===== config.mk =====
export PLATFORM = asap7
export DESIGN_NAME = turtle_mmio_responder_flat
export DESIGN_NICKNAME = d
export VERILOG_FILES = /design/src/rtl/turtle_mmio_pkg.sv /design/src/rtl/turtle_mmio_responder_if.sv /design/src/rtl/turtle_mmio_responder_fifo.sv /design/src/rtl/turtle_mmio_responder.sv /design/src/flat_wrapper.sv
export SDC_FILE = /design/constraint.sdc
export NUM_CORES = 1
export LEC_CHECK = 0
export BUFFER_PORTS_ARGS = -buffer_cell BUFx2_ASAP7_75t_R
export CAP_MARGIN = 20
export CORE_MARGIN = 1
export CORE_UTILIZATION = 30
export CORNER = WC
export CTS_BUF_LIST = BUFx16f_ASAP7_75t_R
export CTS_CLUSTER_SIZE = 8
export DETAILED_ROUTE_END_ITERATION = 8
export PLACE_DENSITY = 0.47
export SLEW_MARGIN = 20
export SYNTH_ARGS = -nofsm -noshare
export SYNTH_HDL_FRONTEND = slang
export SYNTH_SLANG_ARGS = --single-unit

===== constraint.sdc =====
# times in ps, capacitances in fF
create_clock -name clk -period 670 [get_ports clk]
set_input_delay 67 -clock clk [delete_from_list [all_inputs] [get_ports clk]]
set_output_delay 67 -clock clk [all_outputs]
set_load 1 [all_outputs]

===== src/rtl/turtle_mmio_pkg.sv =====
// turtle_mmio_pkg: register offsets, bit indices and STATUS layout for the MMIO responder
package turtle_mmio_pkg;
    localparam logic [3:0] OFS_LED   = 4'h0;
    localparam logic [3:0] OFS_SW    = 4'h1;
    localparam logic [3:0] OFS_TCTRL = 4'h2;
    localparam logic [3:0] OFS_TCMP  = 4'h3;
    localparam logic [3:0] OFS_TCNT  = 4'h4;
    localparam logic [3:0] OFS_STAT  = 4'h5;
    localparam logic [3:0] OFS_TXD   = 4'h6;
    localparam int TC_EN    = 0;
    localparam int TC_AR    = 1;
    localparam int ST_FLAG  = 0;
    localparam int ST_FULL  = 1;
    localparam int ST_EMPTY = 2;
    localparam int ST_OVF   = 3;
    typedef struct packed {
        logic [3:0] count;
        logic       tx_ovf;
        logic       fifo_empty;
        logic       fifo_full;
        logic       tmr_flag;
    } status_t;
endpackage


===== src/rtl/turtle_mmio_responder_if.sv =====
// turtle_mmio_if: CPU external data bus (address, store strobe/data, read data, internal-memory select)
// master = CPU side, slave = responder side
interface turtle_mmio_if #(
    parameter int DATA_W   = 8,
    parameter int D_ADDR_W = 12
);
    logic [D_ADDR_W-1:0] data_addr;
    logic                write_enable;
    logic [DATA_W-1:0]   write_data;
    logic [DATA_W-1:0]   read_data;
    logic                int_mem_select;
    modport master(output data_addr, write_enable, write_data, input read_data, int_mem_select);
    modport slave(input data_addr, write_enable, write_data, output read_data, int_mem_select);
endinterface


===== src/rtl/turtle_mmio_responder_fifo.sv =====
// mmio_tx_fifo: synchronous byte FIFO with push/pop, full/empty and occupancy count
// ports: clk, reset (async, active-high), push/din, pop/dout (head), full, empty, count
module mmio_tx_fifo #(
    parameter int W     = 8,
    parameter int DEPTH = 4,
    parameter int CW    = $clog2(DEPTH) + 1
) (
    input  logic          clk,
    input  logic          reset,
    input  logic          push,
    input  logic [W-1:0]  din,
    input  logic          pop,
    output logic [W-1:0]  dout,
    output logic          full,
    output logic          empty,
    output logic [CW-1:0] count
);
    localparam int AW = $clog2(DEPTH);
    logic [W-1:0]  mem [DEPTH];
    logic [AW-1:0] rd_ptr, wr_ptr;
    logic          do_push, do_pop;
    assign full    = count == CW'(DEPTH);
    assign empty   = count == '0;
    assign dout    = mem[rd_ptr];
    assign do_pop  = pop & ~empty;
    // a pop in the same cycle frees the slot a full FIFO needs for the push
    assign do_push = push & (~full | do_pop);
    always_ff @(posedge clk)
        if (do_push) mem[wr_ptr] <= din;
    always_ff @(posedge clk or posedge reset) begin
        if (reset) begin
            rd_ptr <= '0;
            wr_ptr <= '0;
            count  <= '0;
        end else begin
            if (do_push) wr_ptr <= wr_ptr + 1'b1;
            if (do_pop) rd_ptr <= rd_ptr + 1'b1;
            count <= count + CW'(do_push) - CW'(do_pop);
        end
    end
endmodule


===== src/rtl/turtle_mmio_responder.sv =====
// turtle_mmio_responder: 16-byte I/O window with LEDs, synced switches, prescaled timer and TX FIFO stream
// ports: clk, reset (async, active-high), bus (slave: data_addr/write_enable/write_data/read_data/int_mem_select),
//        led, sw_in, tx_data/tx_valid/tx_ready (TX stream), timer_irq
module turtle_mmio_responder
    import turtle_mmio_pkg::*;
#(
    parameter int                  DATA_W     = 8,
    parameter int                  D_ADDR_W   = 12,
    parameter logic [D_ADDR_W-1:0] IO_BASE    = 12'hFF0,
    parameter int                  FIFO_DEPTH = 4,
    parameter int                  PRESCALE   = 1000
) (
    input  logic              clk,
    input  logic              reset,
    turtle_mmio_if.slave      bus,
    output logic [DATA_W-1:0] led,
    input  logic [DATA_W-1:0] sw_in,
    output logic [DATA_W-1:0] tx_data,
    output logic              tx_valid,
    input  logic              tx_ready,
    output logic              timer_irq
);
    localparam int CW = $clog2(FIFO_DEPTH) + 1;
    localparam int PW = $clog2(PRESCALE + 1);
    logic              in_win, wr;
    logic [3:0]        ofs;
    logic [DATA_W-1:0] sw_s1, sw_s2, tmr_cmp, tmr_cnt, rd;
    logic [1:0]        tmr_ctrl;
    logic              tmr_flag, tx_ovf;
    logic [PW-1:0]     pre;
    logic              tick, flag_set, push, pop, full, empty, ovf_set;
    logic [CW-1:0]     count;
    status_t           status;
    assign in_win             = bus.data_addr[D_ADDR_W-1:4] == IO_BASE[D_ADDR_W-1:4];
    assign ofs                = bus.data_addr[3:0];
    assign wr                 = bus.write_enable & in_win;
    assign bus.int_mem_select = ~in_win;
    assign tick               = tmr_ctrl[TC_EN] && pre == PW'(PRESCALE - 1);
    assign flag_set           = tick && tmr_cnt == tmr_cmp;
    assign tx_valid           = ~empty;
    assign pop                = tx_valid & tx_ready;
    assign push               = wr && ofs == OFS_TXD;
    assign ovf_set            = push & full & ~pop;
    assign timer_irq          = tmr_flag;
    assign status             = '{count: 4'(count), tx_ovf: tx_ovf, fifo_empty: empty,
                                  fifo_full: full, tmr_flag: tmr_flag};
    mmio_tx_fifo #(.W(DATA_W), .DEPTH(FIFO_DEPTH), .CW(CW)) u_fifo (
        .clk(clk), .reset(reset), .push(push), .din(bus.write_data), .pop(pop),
        .dout(tx_data), .full(full), .empty(empty), .count(count)
    );
    always_comb begin
        rd = '0;
        case (ofs)
            OFS_LED:   rd = led;
            OFS_SW:    rd = sw_s2;
            OFS_TCTRL: rd = DATA_W'(tmr_ctrl);
            OFS_TCMP:  rd = tmr_cmp;
            OFS_TCNT:  rd = tmr_cnt;
            OFS_STAT:  rd = DATA_W'(status);
            default:   rd = '0;
        endcase
        bus.read_data = in_win ? rd : '0;
    end
    always_ff @(posedge clk or posedge reset) begin
        if (reset) begin
            led      <= '0;
            sw_s1    <= '0;
            sw_s2    <= '0;
            tmr_ctrl <= '0;
            tmr_cmp  <= '0;
            tmr_cnt  <= '0;
            tmr_flag <= 1'b0;
            tx_ovf   <= 1'b0;
            pre      <= '0;
        end else begin
            sw_s1 <= sw_in;
            sw_s2 <= sw_s1;
            // prescaler idles at 0 while disabled so the first tick is a full period after enable
            pre <= (tmr_ctrl[TC_EN] && !tick) ? pre + 1'b1 : '0;
            if (wr && ofs == OFS_LED) led <= bus.write_data;
            if (wr && ofs == OFS_TCTRL) tmr_ctrl <= bus.write_data[1:0];
            if (wr && ofs == OFS_TCMP) tmr_cmp <= bus.write_data;
            if (wr && ofs == OFS_TCNT) tmr_cnt <= bus.write_data;
            else if (tick) tmr_cnt <= (flag_set && tmr_ctrl[TC_AR]) ? '0 : tmr_cnt + 1'b1;
            // set events beat a simultaneous write-1-to-clear
            tmr_flag <= flag_set | (tmr_flag & ~(wr && ofs == OFS_STAT && bus.write_data[ST_FLAG]));
            tx_ovf   <= ovf_set | (tx_ovf & ~(wr && ofs == OFS_STAT && bus.write_data[ST_OVF]));
        end
    end
endmodule


===== src/flat_wrapper.sv =====
// flat-port wrapper written by rule: the top's interface ports become plain ports
module turtle_mmio_responder_flat import turtle_mmio_pkg::*;
#(
    parameter int                  DATA_W     = 8,
    parameter int                  D_ADDR_W   = 12,
    parameter logic [D_ADDR_W-1:0] IO_BASE    = 12'hFF0,
    parameter int                  FIFO_DEPTH = 4,
    parameter int                  PRESCALE   = 1000
)
  (clk, reset, led, sw_in, tx_data, tx_valid, tx_ready, timer_irq, bus_data_addr, bus_write_enable, bus_write_data, bus_read_data, bus_int_mem_select);
  turtle_mmio_if #(.DATA_W(DATA_W), .D_ADDR_W(D_ADDR_W)) bus_i ();
  input  logic clk;
  input  logic reset;
  output logic [DATA_W-1:0] led;
  input  logic [DATA_W-1:0] sw_in;
  output logic [DATA_W-1:0] tx_data;
  output logic tx_valid;
  input  logic tx_ready;
  output logic timer_irq;
  input wire logic [$bits(bus_i.data_addr)-1:0] bus_data_addr;
  input wire logic [$bits(bus_i.write_enable)-1:0] bus_write_enable;
  input wire logic [$bits(bus_i.write_data)-1:0] bus_write_data;
  output wire logic [$bits(bus_i.read_data)-1:0] bus_read_data;
  output wire logic [$bits(bus_i.int_mem_select)-1:0] bus_int_mem_select;
  assign bus_i.data_addr = bus_data_addr;
  assign bus_i.write_enable = bus_write_enable;
  assign bus_i.write_data = bus_write_data;
  assign bus_read_data = bus_i.read_data;
  assign bus_int_mem_select = bus_i.int_mem_select;
  turtle_mmio_responder #(.DATA_W(DATA_W), .D_ADDR_W(D_ADDR_W), .IO_BASE(IO_BASE), .FIFO_DEPTH(FIFO_DEPTH), .PRESCALE(PRESCALE)) u_core (.clk(clk), .reset(reset), .bus(bus_i), .led(led), .sw_in(sw_in), .tx_data(tx_data), .tx_valid(tx_valid), .tx_ready(tx_ready), .timer_irq(timer_irq));
endmodule

==> metrics.txt, run 1 <==
Setup CP Type=reg2reg; switching part of the total power=a little under a third; Top delay family on crit path=simple AND/OR/NAND/NOR gates; Clock Power Share=roughly 36%; Final min period=roughly 530 ps; Sequential Power Share=between 30% and 40%; Clock Skews=5.74 ps; PwrDens=4440 mW/mm^2; drt first pass iters=4; CP cell instances=INVx1 -> AND4x1 -> NOR3x1 -> AO21x1 -> AND2x2 -> FAx1 -> XNOR2x2 -> XNOR2x2; IO Count=between 50 and 60; Post-Syn Area per Cell=~0.14 sq um; Final period util=roughly four fifths; routed len/inst=2.24 um; clock insertion delay at the later pin of the skew report=slightly below 70 ps; CTS tree=built; ant diodes=0; Syn Inst Count=a little under 500; Setup crit start=u_core.u_fifo.count[2]; fin. max-slew vios=0; drt drc=0; routed vias=around 5000; vias in the first global route=4506; Mapped Area=approximately 71 sq um; unrepaired setup endpoints after global routing=false; DR WL M3=807 um; total track usage=under 10%; IO Port Bufs=between 50 and 60; H-tree depth=3; Crit path arrival time=around 570 ps; internal cell power=approximately 0.00026 W; power share of the combinational group=about a quarter; M4 WL=111 um; CTS clk-pin slew, worst paths=20 ps; ys flop type=DFFASRHQNx1; crit path to=u_core.u_fifo.count[2]; core area=~230 sq um; share of layout cells above drive strength 1=between 30% and 40%; DR iter-0 viols=87; Post-synth ARST share=65.6%; wire length on M2=664 um; fmax=roughly 1900 MHz; Warnings, synthesis=1; Area growth syn-to-layout=18.0%; Worst Tran Pin Value=233 ps; type of element capturing the critical path=register; Hold Crit Class=in2reg; clk sinks=93; Starting Density=around 31%; final hold slack=roughly 25 ps; CP required=709 ps; CTS Root Cell=BUFx16f; first-pass GRT wire length=2490 um; # resized after CTS=0; Critical R2R Capture=u_core.u_fifo.count[2]; width of the die=17.4 um; clk buf depth=2; final hold viol count=0; setup TNS=0 ps; Crit Path Max Fanout=6; Slew headroom=a little over a quarter; gpl congestion=between 0.5 and 0.6; vias per cell=just under 7; Leak=939 nW; register area share after synthesis=between 40% and 50%; r2r startpoint=u_core.u_fifo.count[2]; placed cell areas=approximately 79 sq um; num rows=56; Critical Path Stages=8; Overflow after GRT=0; r2r setup slk=~140 ps; Filler cells=1141; total die area=just over 300 sq um; Max IR drop VDD=around 1.5 mV; Total Power=roughly 0.00037 W; Die Ht=between 15 and 20 um; Worst path max stage delay=between 100 and 150 ps; crit start category=register; WP buf/inv=1; slowest CP cell=DFFASRHQNx1; Final HPWL DP=around 1200 um; max_cap viols=0; Final nets=about 640; post-synthesis cell type count=40; largest net degree at the start of global routing=48; final setup violation count=0; Post-DRT Antenna Nets=0; cell repeated most along the worst path=XNOR2x2; CTS buffer count=9; Total Wirelength=~1600 um; P_sw=roughly 0.00011 W; r2r worst-path depth=8; fin area=83.6 sq um; status=finished clean; Yosys reg bits=93
==> flip-flops by register name, summed over array words and instances (netlist names), 2 cells and up <==
signal                cells
u_core.u_fifo.rd_ptr      2
u_core.sw_s1              8
u_core.tmr_ctrl           2
u_core.sw_s2              8
u_core.tmr_cmp            8
u_core.pre               10
u_core.led                8
u_core.tmr_cnt            8
u_core.u_fifo.mem        32
u_core.u_fifo.count       3
u_core.u_fifo.wr_ptr      2
==> placed cells by master, fill, tap and decap left out, types with 2 or more instances in the layout <==
master       Yosys  routed
INVx6            0       2
OA211x2         13      13
DFFHQNx1        32      32
OA22x2          13      13
XOR2x2           8       8
OA222x2          2       2
TIEHIx1          1      61
AND3x1          10      10
INVx3            0       2
BUFx4f           2       3
OA33x2           2       2
AOI22x1          2       2
OR4x1           11      11
NOR2x1          19      19
BUFx2           17      69
XOR2x1           2       2
AO21x1          21      21
AND5x1           5       5
OR5x1            6       6
OR2x2            9       9
NAND2x1         70      70
DFFASRHQNx1     61      61
OA31x2           5       5
BUFx16f          0       9
INVx1           59      60
XNOR2x2          7       7
AOI21x1          2       2
OR3x1           11      11
AO32x1           4       4
AND2x2          16      16
OA21x2          57      57
AND4x1          10      10
==> through the flow <==
stage	setup WS, ps	instances	utilization (%)
after floorplan	174	557	-
after global placement	149	700	33.9
after detailed placement	141	700	33.9
after CTS	143	724	35.8
after global routing	120	728	36.0
final	143	728	36.0
==> synth_stat cells (2+ instances only) <==
master        n  area (sq um)
OR5x1         6         0.700
OR4x1        11          1.12
OR2x2         9         0.787
XOR2x2        8          1.28
BUFx6f        4         0.583
AO32x1        4         0.467
OR3x1        11         0.962
DFFHQNx1     32          9.33
DFFASRHQNx1  61          23.1
OA222x2       2         0.350
OA31x2        5          1.09
AO21x1       21          1.84
INVx1        59          2.58
NOR2x1       19          1.66
OA22x2       13          1.90
OA211x2      13          1.52
OA33x2        2         0.292
XOR2x1        2         0.350
NAND2x1      70          6.12
AND5x1        5         0.583
AOI21x1       2         0.233
AND2x2       16          1.40
OA21x2       57          5.82
BUFx2        17          1.24
AOI22x1       2         0.292
BUFx3         7         0.612
AND3x1       10         0.875
BUFx4f        2         0.233
XNOR2x2       7          1.12
AND4x1       10          1.02
==> metal layers <==
| metal | vias to the layer above | track usage (%) | part of all wire [%] |
|---|---|---|---|
| M7 | - | 0 | 0 |
| M6 | 0 | 0 | 0 |
| M5 | 0 | 2.09 | 2.8 |
| M4 | 50 | 2.01 | 6.8 |
| M3 | 226 | 13.4 | 50 |
| M2 | 2776 | 15.1 | 41 |
| M1 | 1848 | - | - |
==> kinds of logic (layout without fill, tap and decap cells) <==
kind of cell	count (synthesis)	count (layout)	synth area share (%)
simple gates	171	171	22.3
xor+xnor	17	17	3.89
compound gates	125	125	20.3
other cells	1	61	0.0617
buf+inv	89	148	7.41
flops	93	93	45.8
fa+ha+maj	1	1	0.288
==> power by group through the flow <==
stage	registers, W	clock network [W]	logic, W
after floorplan	0.000143	0	0.0000770
final	0.000145	0.000133	0.0000934
after CTS	0.000145	0.000135	0.0000949
after detailed placement	0.000147	0	0.0000940
after global placement	0.000147	0	0.0000936
after global routing	0.000146	0.000140	0.0000998
==> worst register-to-register path: stages, from the launching register on <==
cell and delay, ps:
DFFASRHQNx1 111, INVx1 41, AND4x1 77, NOR3x1 46, AO21x1 47, AND2x2 35
FAx1 33, XNOR2x2 65, XNOR2x2 43
==> worst min path at each step <==
stage / start / to / slack, ps / cells past startpoint
finish: sw_in[0] / u_core.sw_s1[0] / 25 / 2
global route: sw_in[0] / u_core.sw_s1[0] / 21 / 2
CTS: sw_in[0] / u_core.sw_s1[0] / 23 / 2
detailed placement: u_core.sw_s1[3] / u_core.sw_s2[3] / 68 / 1
global placement: u_core.sw_s1[3] / u_core.sw_s2[3] / 67 / 1
floorplan: sw_in[0] / u_core.sw_s1[0] / 48 / 0
==> area by class of cell <==
class / instances / area (sq um) / area share, %
clock inverter: 7 / 1.06 / 1.27
sequential: 93 / 32.5 / 38.8
tie: 61 / 2.67 / 3.19
clock buffer: 9 / 2.89 / 3.45
timing repair buffer: 73 / 5.53 / 6.61
multi-input combinational: 314 / 33.1 / 39.6
inverter: 59 / 2.61 / 3.12
tap: 112 / 3.27 / 3.91
==> what timing repair did <==
action	4_1_cts	5_1_grt
hold endpoints to repair	8	0
hold buffers	8	0
setup buffers	0	0
No activity file was read; power rests on OpenSTA's default activity.
==> inputs of run 2 (changes only) <==
Settings changed: ABC_AREA set to 1, PLACE_DENSITY 0.47 to 0.49.
Clock period 670 ps to 470 ps, I/O delays scaled along.
==> run 2 against run 1 <==
Compared with the run above: critical endpoint is now u_core.u_fifo.count[1]; clock power grew 45%; routed wire length is 3.6% higher; synthesized cell count rose by 10%; sequential share of layout area is 2.3 points lower; register-to-register slack lost 110 ps; cell count increased by 10%; power up 29%; sequential power up 12%; clock-buffer cell count is the same; first-iteration DRC count up 32%; largest power group is now the clock network; fmax increased by 20%.
==> metrics.txt, run 2 <==
num rows=57 (+1.8%); internal cell power=0.000325 W (+26%); PwrDens=5400 mW/mm^2 (+22%); CTS clk-pin slew, worst paths=18 ps (-2 ps); Post-DRT Antenna Nets=0 (unchanged); routed len/inst=2.11 um (-5.9%); Crit Path Max Fanout=3 (-3); Syn Inst Count=547 (+10%); crit start category=register; switching part of the total power=32.0% (+1.8 points); Max IR drop VDD=2.10 mV (+37%); total track usage=6.68% (+0.013 points); CTS buffer count=9 (unchanged); postcts setup bufs=0 (unchanged); drt drc=0 (unchanged); P_sw=0.000154 W (+37%); Final nets=716 (+11%); Setup CP Type=reg2reg; fin. max-slew vios=0 (unchanged); DR WL M3=840 um (+4.1%); M4 WL=98 um (-12%); clk sinks=93 (unchanged); setup TNS=0 ps (unchanged); ant diodes=0 (unchanged); register area share after synthesis=43.7% (-2.1 points); Total Wirelength=1690 um (+3.6%); total die area=315 sq um (+4.3%); most common cell after layout, fill and taps aside=AO21x1; Area growth syn-to-layout=19.6%; wire length on M2=704 um (+6.0%); # resized after CTS=0 (unchanged); post-synth top area share=31.1% (-1.5 points); Total Power=0.000480 W (+29%); area leader, netlist=DFFASRHQNx1; routed vias=5128 (+4.7%); vias in the first global route=4908 (+8.9%); gpl congestion=0.540 (-3.2%); Post-Syn Area per Cell=0.136 sq um (-4.7%); type of element capturing the critical path=register; IO Port Bufs=58 (unchanged); Leak=950 nW (+1.1%); fmax=2270 MHz (+20%); CTS tree=built; Yosys reg bits=93 (unchanged); most numerous cell in the Yosys netlist=AO21x1; Mapped Area=74.3 sq um (+4.9%); Clock Skews=4.95 ps (-0.790 ps); width of the die=17.7 um (+2.1%); ys flop type=DFFASRHQNx1; Clock Power Share=40.1% (+4.2 points); Filler cells=1175 (+3.0%); Slew headroom=41.8% (+15 points); CP required=507 ps (-201 ps); Post-synth ARST share=65.6% (unchanged); max FFs per register=32 (unchanged); Final min period=441 ps (-86.0 ps); H-tree depth=3 (unchanged); final hold viol count=0 (unchanged); hold-fix buffers at CTS=8 (unchanged); top post-synthesis cells by count=AO21x1, INVx1, NAND2x1; drt first pass iters=4 (unchanged); largest registers=u_core.u_fifo.mem: 32 flops, u_core.pre: 10 flops; Warnings, synthesis=1 (unchanged); vias per cell=6.39 (-5.0%); IO Count=59 (unchanged); Sequential Power Share=33.8% (-5.1 points); largest net degree at the start of global routing=35 (-27%); unrepaired setup endpoints after global routing=false; CTS Root Cell=BUFx16f; Worst Tran Pin Value=186 ps (-46.8 ps); Crit path arrival time=478 ps (-87 ps); core area=241 sq um (+3.9%); final setup violation count=0 (unchanged); clock insertion delay at the later pin of the skew report=67 ps (about the same); status=finished clean; Starting Density=30.8% (+0.28 points); Synth area leaders=DFFASRHQNx1, DFFHQNx1, AO21x1; Final HPWL DP=1230 um (+6.4%); post-synthesis cell type count=32 (-20%); Final period util=93.8% (+15 points); Die Ht=17.7 um (+2.1%); Biggest register=u_core.u_fifo.mem; Hold Crit Class=in2reg; max_cap viols=0 (unchanged); share of layout cells above drive strength 1=22.8% (-13 points); Overflow after GRT=0 (unchanged); first-pass GRT wire length=2660 um (+6.9%); most frequent cells in the layout=AO21x1, INVx1, BUFx2, NAND2x1; clk buf depth=2 (unchanged); DR iter-0 viols=115 (+32%); register area=32.5 sq um (unchanged); multi-input logic area=37.0 sq um (+12%); power share of the combinational group=26.1% (+0.9 points)
-- run 2: cell types whose count changed after synthesis, sizes merged, moves of 9 or more --
cell and change:
AO21 +61, OA21 -51, NOR2 +30, INV +22, OR3 +22, AOI21 +17, BUF -15, OA211 -13
OAI21 +13, NAND2 +12, OR4 -12, AND2 -9, NAND3 +9
-- run 2: worst paths after layout --
path	from	slack (ps)	endpoint	depth (start not counted)
setup / recovery	u_core.u_fifo.count[2]	29	u_core.u_fifo.count[1]	8
hold / removal	sw_in[7]	6	u_core.sw_s1[7]	2
setup reg to reg	u_core.u_fifo.count[2]	29	u_core.u_fifo.count[1]	8
hold reg to reg	u_core.sw_s1[4]	68	u_core.sw_s2[4]	1
max in group asynchronous	reset	307	u_core.sw_s2[7]	3
min in group asynchronous	reset	15	u_core.pre[2]	2
-- run 2: cells by family (layout without fill, tap and decap cells) --
family	Yosys count	after routing	share of synthesized area [%]
AOI/OAI and AO/OA	135	135	18.3
other	1	61	0.0589
and+or+nand+nor	200	200	26.6
adders and majority gates	1	1	0.275
buffers and inverters	96	177	6.51
DFF	93	93	43.7
xor gates and xnor gates	21	21	4.53
-- run 2: critical path, cell delays in order (launching register included) --
cell	delay, ps
DFFASRHQNx1	92
INVx1	29
AND3x1	48
NAND2x1	39
NAND3x2	43
NOR2x1	31
OA21x2	43
FAx1	65
INVx1	20
-- run 2: per-stage QoR --
step	std cells	utilization [%]	worst slack, ps	cell area (sq um)	hold WS (ps)
6_report	802	36.9	29.2	88.9	6.27
3_5_place_dp	778	35.0	33.0	84.3	53.9
3_3_place_gp	778	35.0	41.7	84.3	53.9
4_1_cts	802	36.9	31.8	88.9	3.21
5_1_grt	802	36.9	15.9	88.9	1.75
2_1_floorplan	607	-	26.2	76.9	28.1
-- run 2: layer usage --
metal,vias to the layer above,global-route usage (%),share of wire (%)
M6,0,0,0
M5,0,1.89,2.7
M7,-,0,0
M1,1967,-,-
M4,54,1.74,5.8
M2,2905,15.5,42
M3,202,13.5,50
-- run 2: layout make-up --
type / count / area share, %
multi-input combinational: 357 / 41.6
sequential: 93 / 36.5
timing repair buffer: 80 / 6.64
inverter: 81 / 4.05
tap: 114 / 3.74
clock buffer: 9 / 3.25
tie: 61 / 3.00
clock inverter: 7 / 1.23
-- run 2: power groups by stage --
stage                     registers [W]   logic, W  clock network (W)
after global routing           0.000163   0.000132           0.000201
after floorplan                0.000166  0.0000943                  0
after global placement         0.000166   0.000124                  0
after CTS                      0.000163   0.000126           0.000195
final                          0.000162   0.000125           0.000193
after detailed placement       0.000166   0.000125                  0
==> inputs of run 3 (changes only) <==
Settings changed: RECOVER_POWER set to 25.
==> run 3 against run 2 <==
Compared with the run above: the run now ends with slew limit unresolved; die area unchanged; fmax unchanged; register-to-register slack about the same; first-iteration DRC count unchanged; largest power group unchanged; final area about the same; routed wire length unchanged; worst hold slack unchanged; sequential power about the same; clock power about the same; largest cell class unchanged; worst setup slack unchanged.
==> metrics.txt, run 3 (synthesis gave the netlist of run 2 again) <==
Worst path max stage delay=92 ps (about the same); Setup CP Type=reg2reg; IO Port Bufs=58 (unchanged); most frequent cells in the layout=AO21x1, INVx1, BUFx2, NAND2x1; Max IR drop VDD=2.10 mV (unchanged); Hold Path End=u_core.sw_s1[7]; vias per cell=6.39 (unchanged); largest registers=u_core.u_fifo.mem: 32 flops, u_core.pre: 10 flops; core area=241 sq um (unchanged); drt first pass iters=4 (unchanged); max FFs per register=32 (unchanged); fin. max-slew vios=32 (+32); P_sw=0.000154 W (about the same); IO Count=59 (unchanged); r2r worst-path depth=8 (unchanged); routed len/inst=2.11 um (unchanged); ant diodes=0 (unchanged); wire length on M2=704 um (unchanged); clk buf depth=2 (unchanged); CP required=507 ps (about the same); routed vias=5128 (unchanged); num rows=57 (unchanged); setup TNS=0 ps (unchanged); Clock Power Share=40.1% (about the same); CTS buffer count=9 (unchanged); most common cell after layout, fill and taps aside=AO21x1; Final nets=716 (unchanged); CTS clk-pin slew, worst paths=18 ps (about the same); Crit path arrival time=478 ps (about the same); share of layout cells above drive strength 1=22.7% (-0.15 points); post-layout util=36.9% (about the same); H-tree depth=3 (unchanged); gpl congestion=0.540 (unchanged); type of element capturing the critical path=register; vias in the first global route=4908 (unchanged); Total Wirelength=1690 um (unchanged); Final HPWL DP=1230 um (unchanged); # resized after CTS=0 (unchanged); Overflow after GRT=0 (unchanged); largest net degree at the start of global routing=35 (unchanged); power share of the combinational group=26.0% (about the same); Crit Path Max Fanout=3 (unchanged); Worst Tran Pin Value=444 ps (+258 ps); width of the die=17.7 um (unchanged); r2r setup slk=29 ps (about the same); final hold slack=6.27 ps (unchanged); Top delay family on crit path=simple AND/OR/NAND/NOR gates; violated checks=slew limit; Area growth syn-to-layout=19.6% (about the same); drt drc=0 (unchanged); final hold viol count=0 (unchanged); DR WL M3=840 um (unchanged); fmax=2270 MHz (unchanged); r2r startpoint=u_core.u_fifo.count[2]; crit start category=register; unrepaired setup endpoints after global routing=false; Sequential Power Share=33.9% (about the same); internal cell power=0.000325 W (about the same); Starting Density=30.8% (unchanged); max_cap viols=0 (unchanged); placed cell areas=84.3 sq um (unchanged); PwrDens=5400 mW/mm^2 (about the same); Final min period=441 ps (unchanged); clk sinks=93 (unchanged); Min-Delay Path Depth=2 (unchanged); switching part of the total power=32.0% (about the same); slowest CP cell=DFFASRHQNx1; total track usage=6.68% (unchanged); Post-DRT Antenna Nets=0 (unchanged); status=finished with violations; fin area=88.9 sq um (about the same); first-pass GRT wire length=2660 um (unchanged); final setup violation count=0 (unchanged); WP buf/inv=2 (unchanged); Hold Crit Class=in2reg; Leak=949 nW (about the same); CTS tree=built; CP cell instances=INVx1 -> AND3x1 -> NAND2x1 -> NAND3x2 -> NOR2x1 -> OA21x2 -> FAx1 -> INVx1; total die area=315 sq um (unchanged); Die Ht=17.7 um (unchanged); Slew headroom=-38.7% (-81 points); clock insertion delay at the later pin of the skew report=67 ps (about the same); CTS Root Cell=BUFx16f; M4 WL=98 um (unchanged); Critical R2R Capture=u_core.u_fifo.count[1]; Final period util=93.8% (unchanged); DR iter-0 viols=115 (unchanged); Biggest register=u_core.u_fifo.mem; cell repeated most along the worst path=INVx1; min-delay src=sw_in[7]; Clock Skews=4.95 ps (unchanged)
run 3: cell count changes in the layout (fill, tap and decap cells not counted):
cell / previous run / this run
INVx1: 80 / 81
INVx3: 3 / 2
run 3: how the worst max path moves through the flow:
stage                                       from                endpoint  slack [ps]  cells after the start
after global placement    u_core.u_fifo.count[2]  u_core.u_fifo.count[2]          42                      8
after floorplan           u_core.u_fifo.count[2]  u_core.u_fifo.count[1]          26                      8
final                     u_core.u_fifo.count[2]  u_core.u_fifo.count[1]          29                      8
after global routing      u_core.u_fifo.count[2]  u_core.u_fifo.count[1]          16                      8
after CTS                 u_core.u_fifo.count[2]  u_core.u_fifo.count[1]          32                      8
after detailed placement  u_core.u_fifo.count[2]  u_core.u_fifo.count[1]          33                      8
run 3: power by group through the flow:
stage / sequential [W] / clock (W) / combinational (W)
5_1_grt: 0.000163 / 0.000201 / 0.000132
6_report: 0.000162 / 0.000193 / 0.000125
3_3_place_gp: 0.000166 / 0 / 0.000124
3_5_place_dp: 0.000166 / 0 / 0.000125
4_1_cts: 0.000163 / 0.000195 / 0.000126
2_1_floorplan: 0.000166 / 0 / 0.0000943
run 3: cell type report:
type	count	area (sq um)
Fill cell	1176	152
Multi-Input combinational cell	357	37.0
Sequential cell	93	32.5
Timing Repair Buffer	80	5.90
Inverter	81	3.57
Tap cell	114	3.32
Clock buffer	9	2.89
Tie cell	61	2.67
Clock inverter	7	1.09
run 3: metal layers:
metal	global-route usage (%)	share of wire, %	up-vias
M7	0	0	-
M6	0	0	0
M5	1.89	2.7	0
M4	1.74	5.8	54
M3	13.5	50	202
M2	15.5	42	2905
M1	-	-	1967
run 3: stage by stage:
| step | power, W | setup WS, ps | std cells |
|---|---|---|---|
| after global routing | 0.000496 | 15.9 | 802 |
| after floorplan | 0.000260 | 26.2 | 607 |
| final | 0.000480 | 29.2 | 802 |
| after CTS | 0.000483 | 31.8 | 802 |
| after detailed placement | 0.000291 | 33.0 | 778 |
| after global placement | 0.000290 | 41.7 | 778 |
run 3: repair_timing:
item                                   4_1_cts  5_1_grt
setup buffers                                0        0
endpoints found under the hold margin        8        0
hold buffers                                 8        0
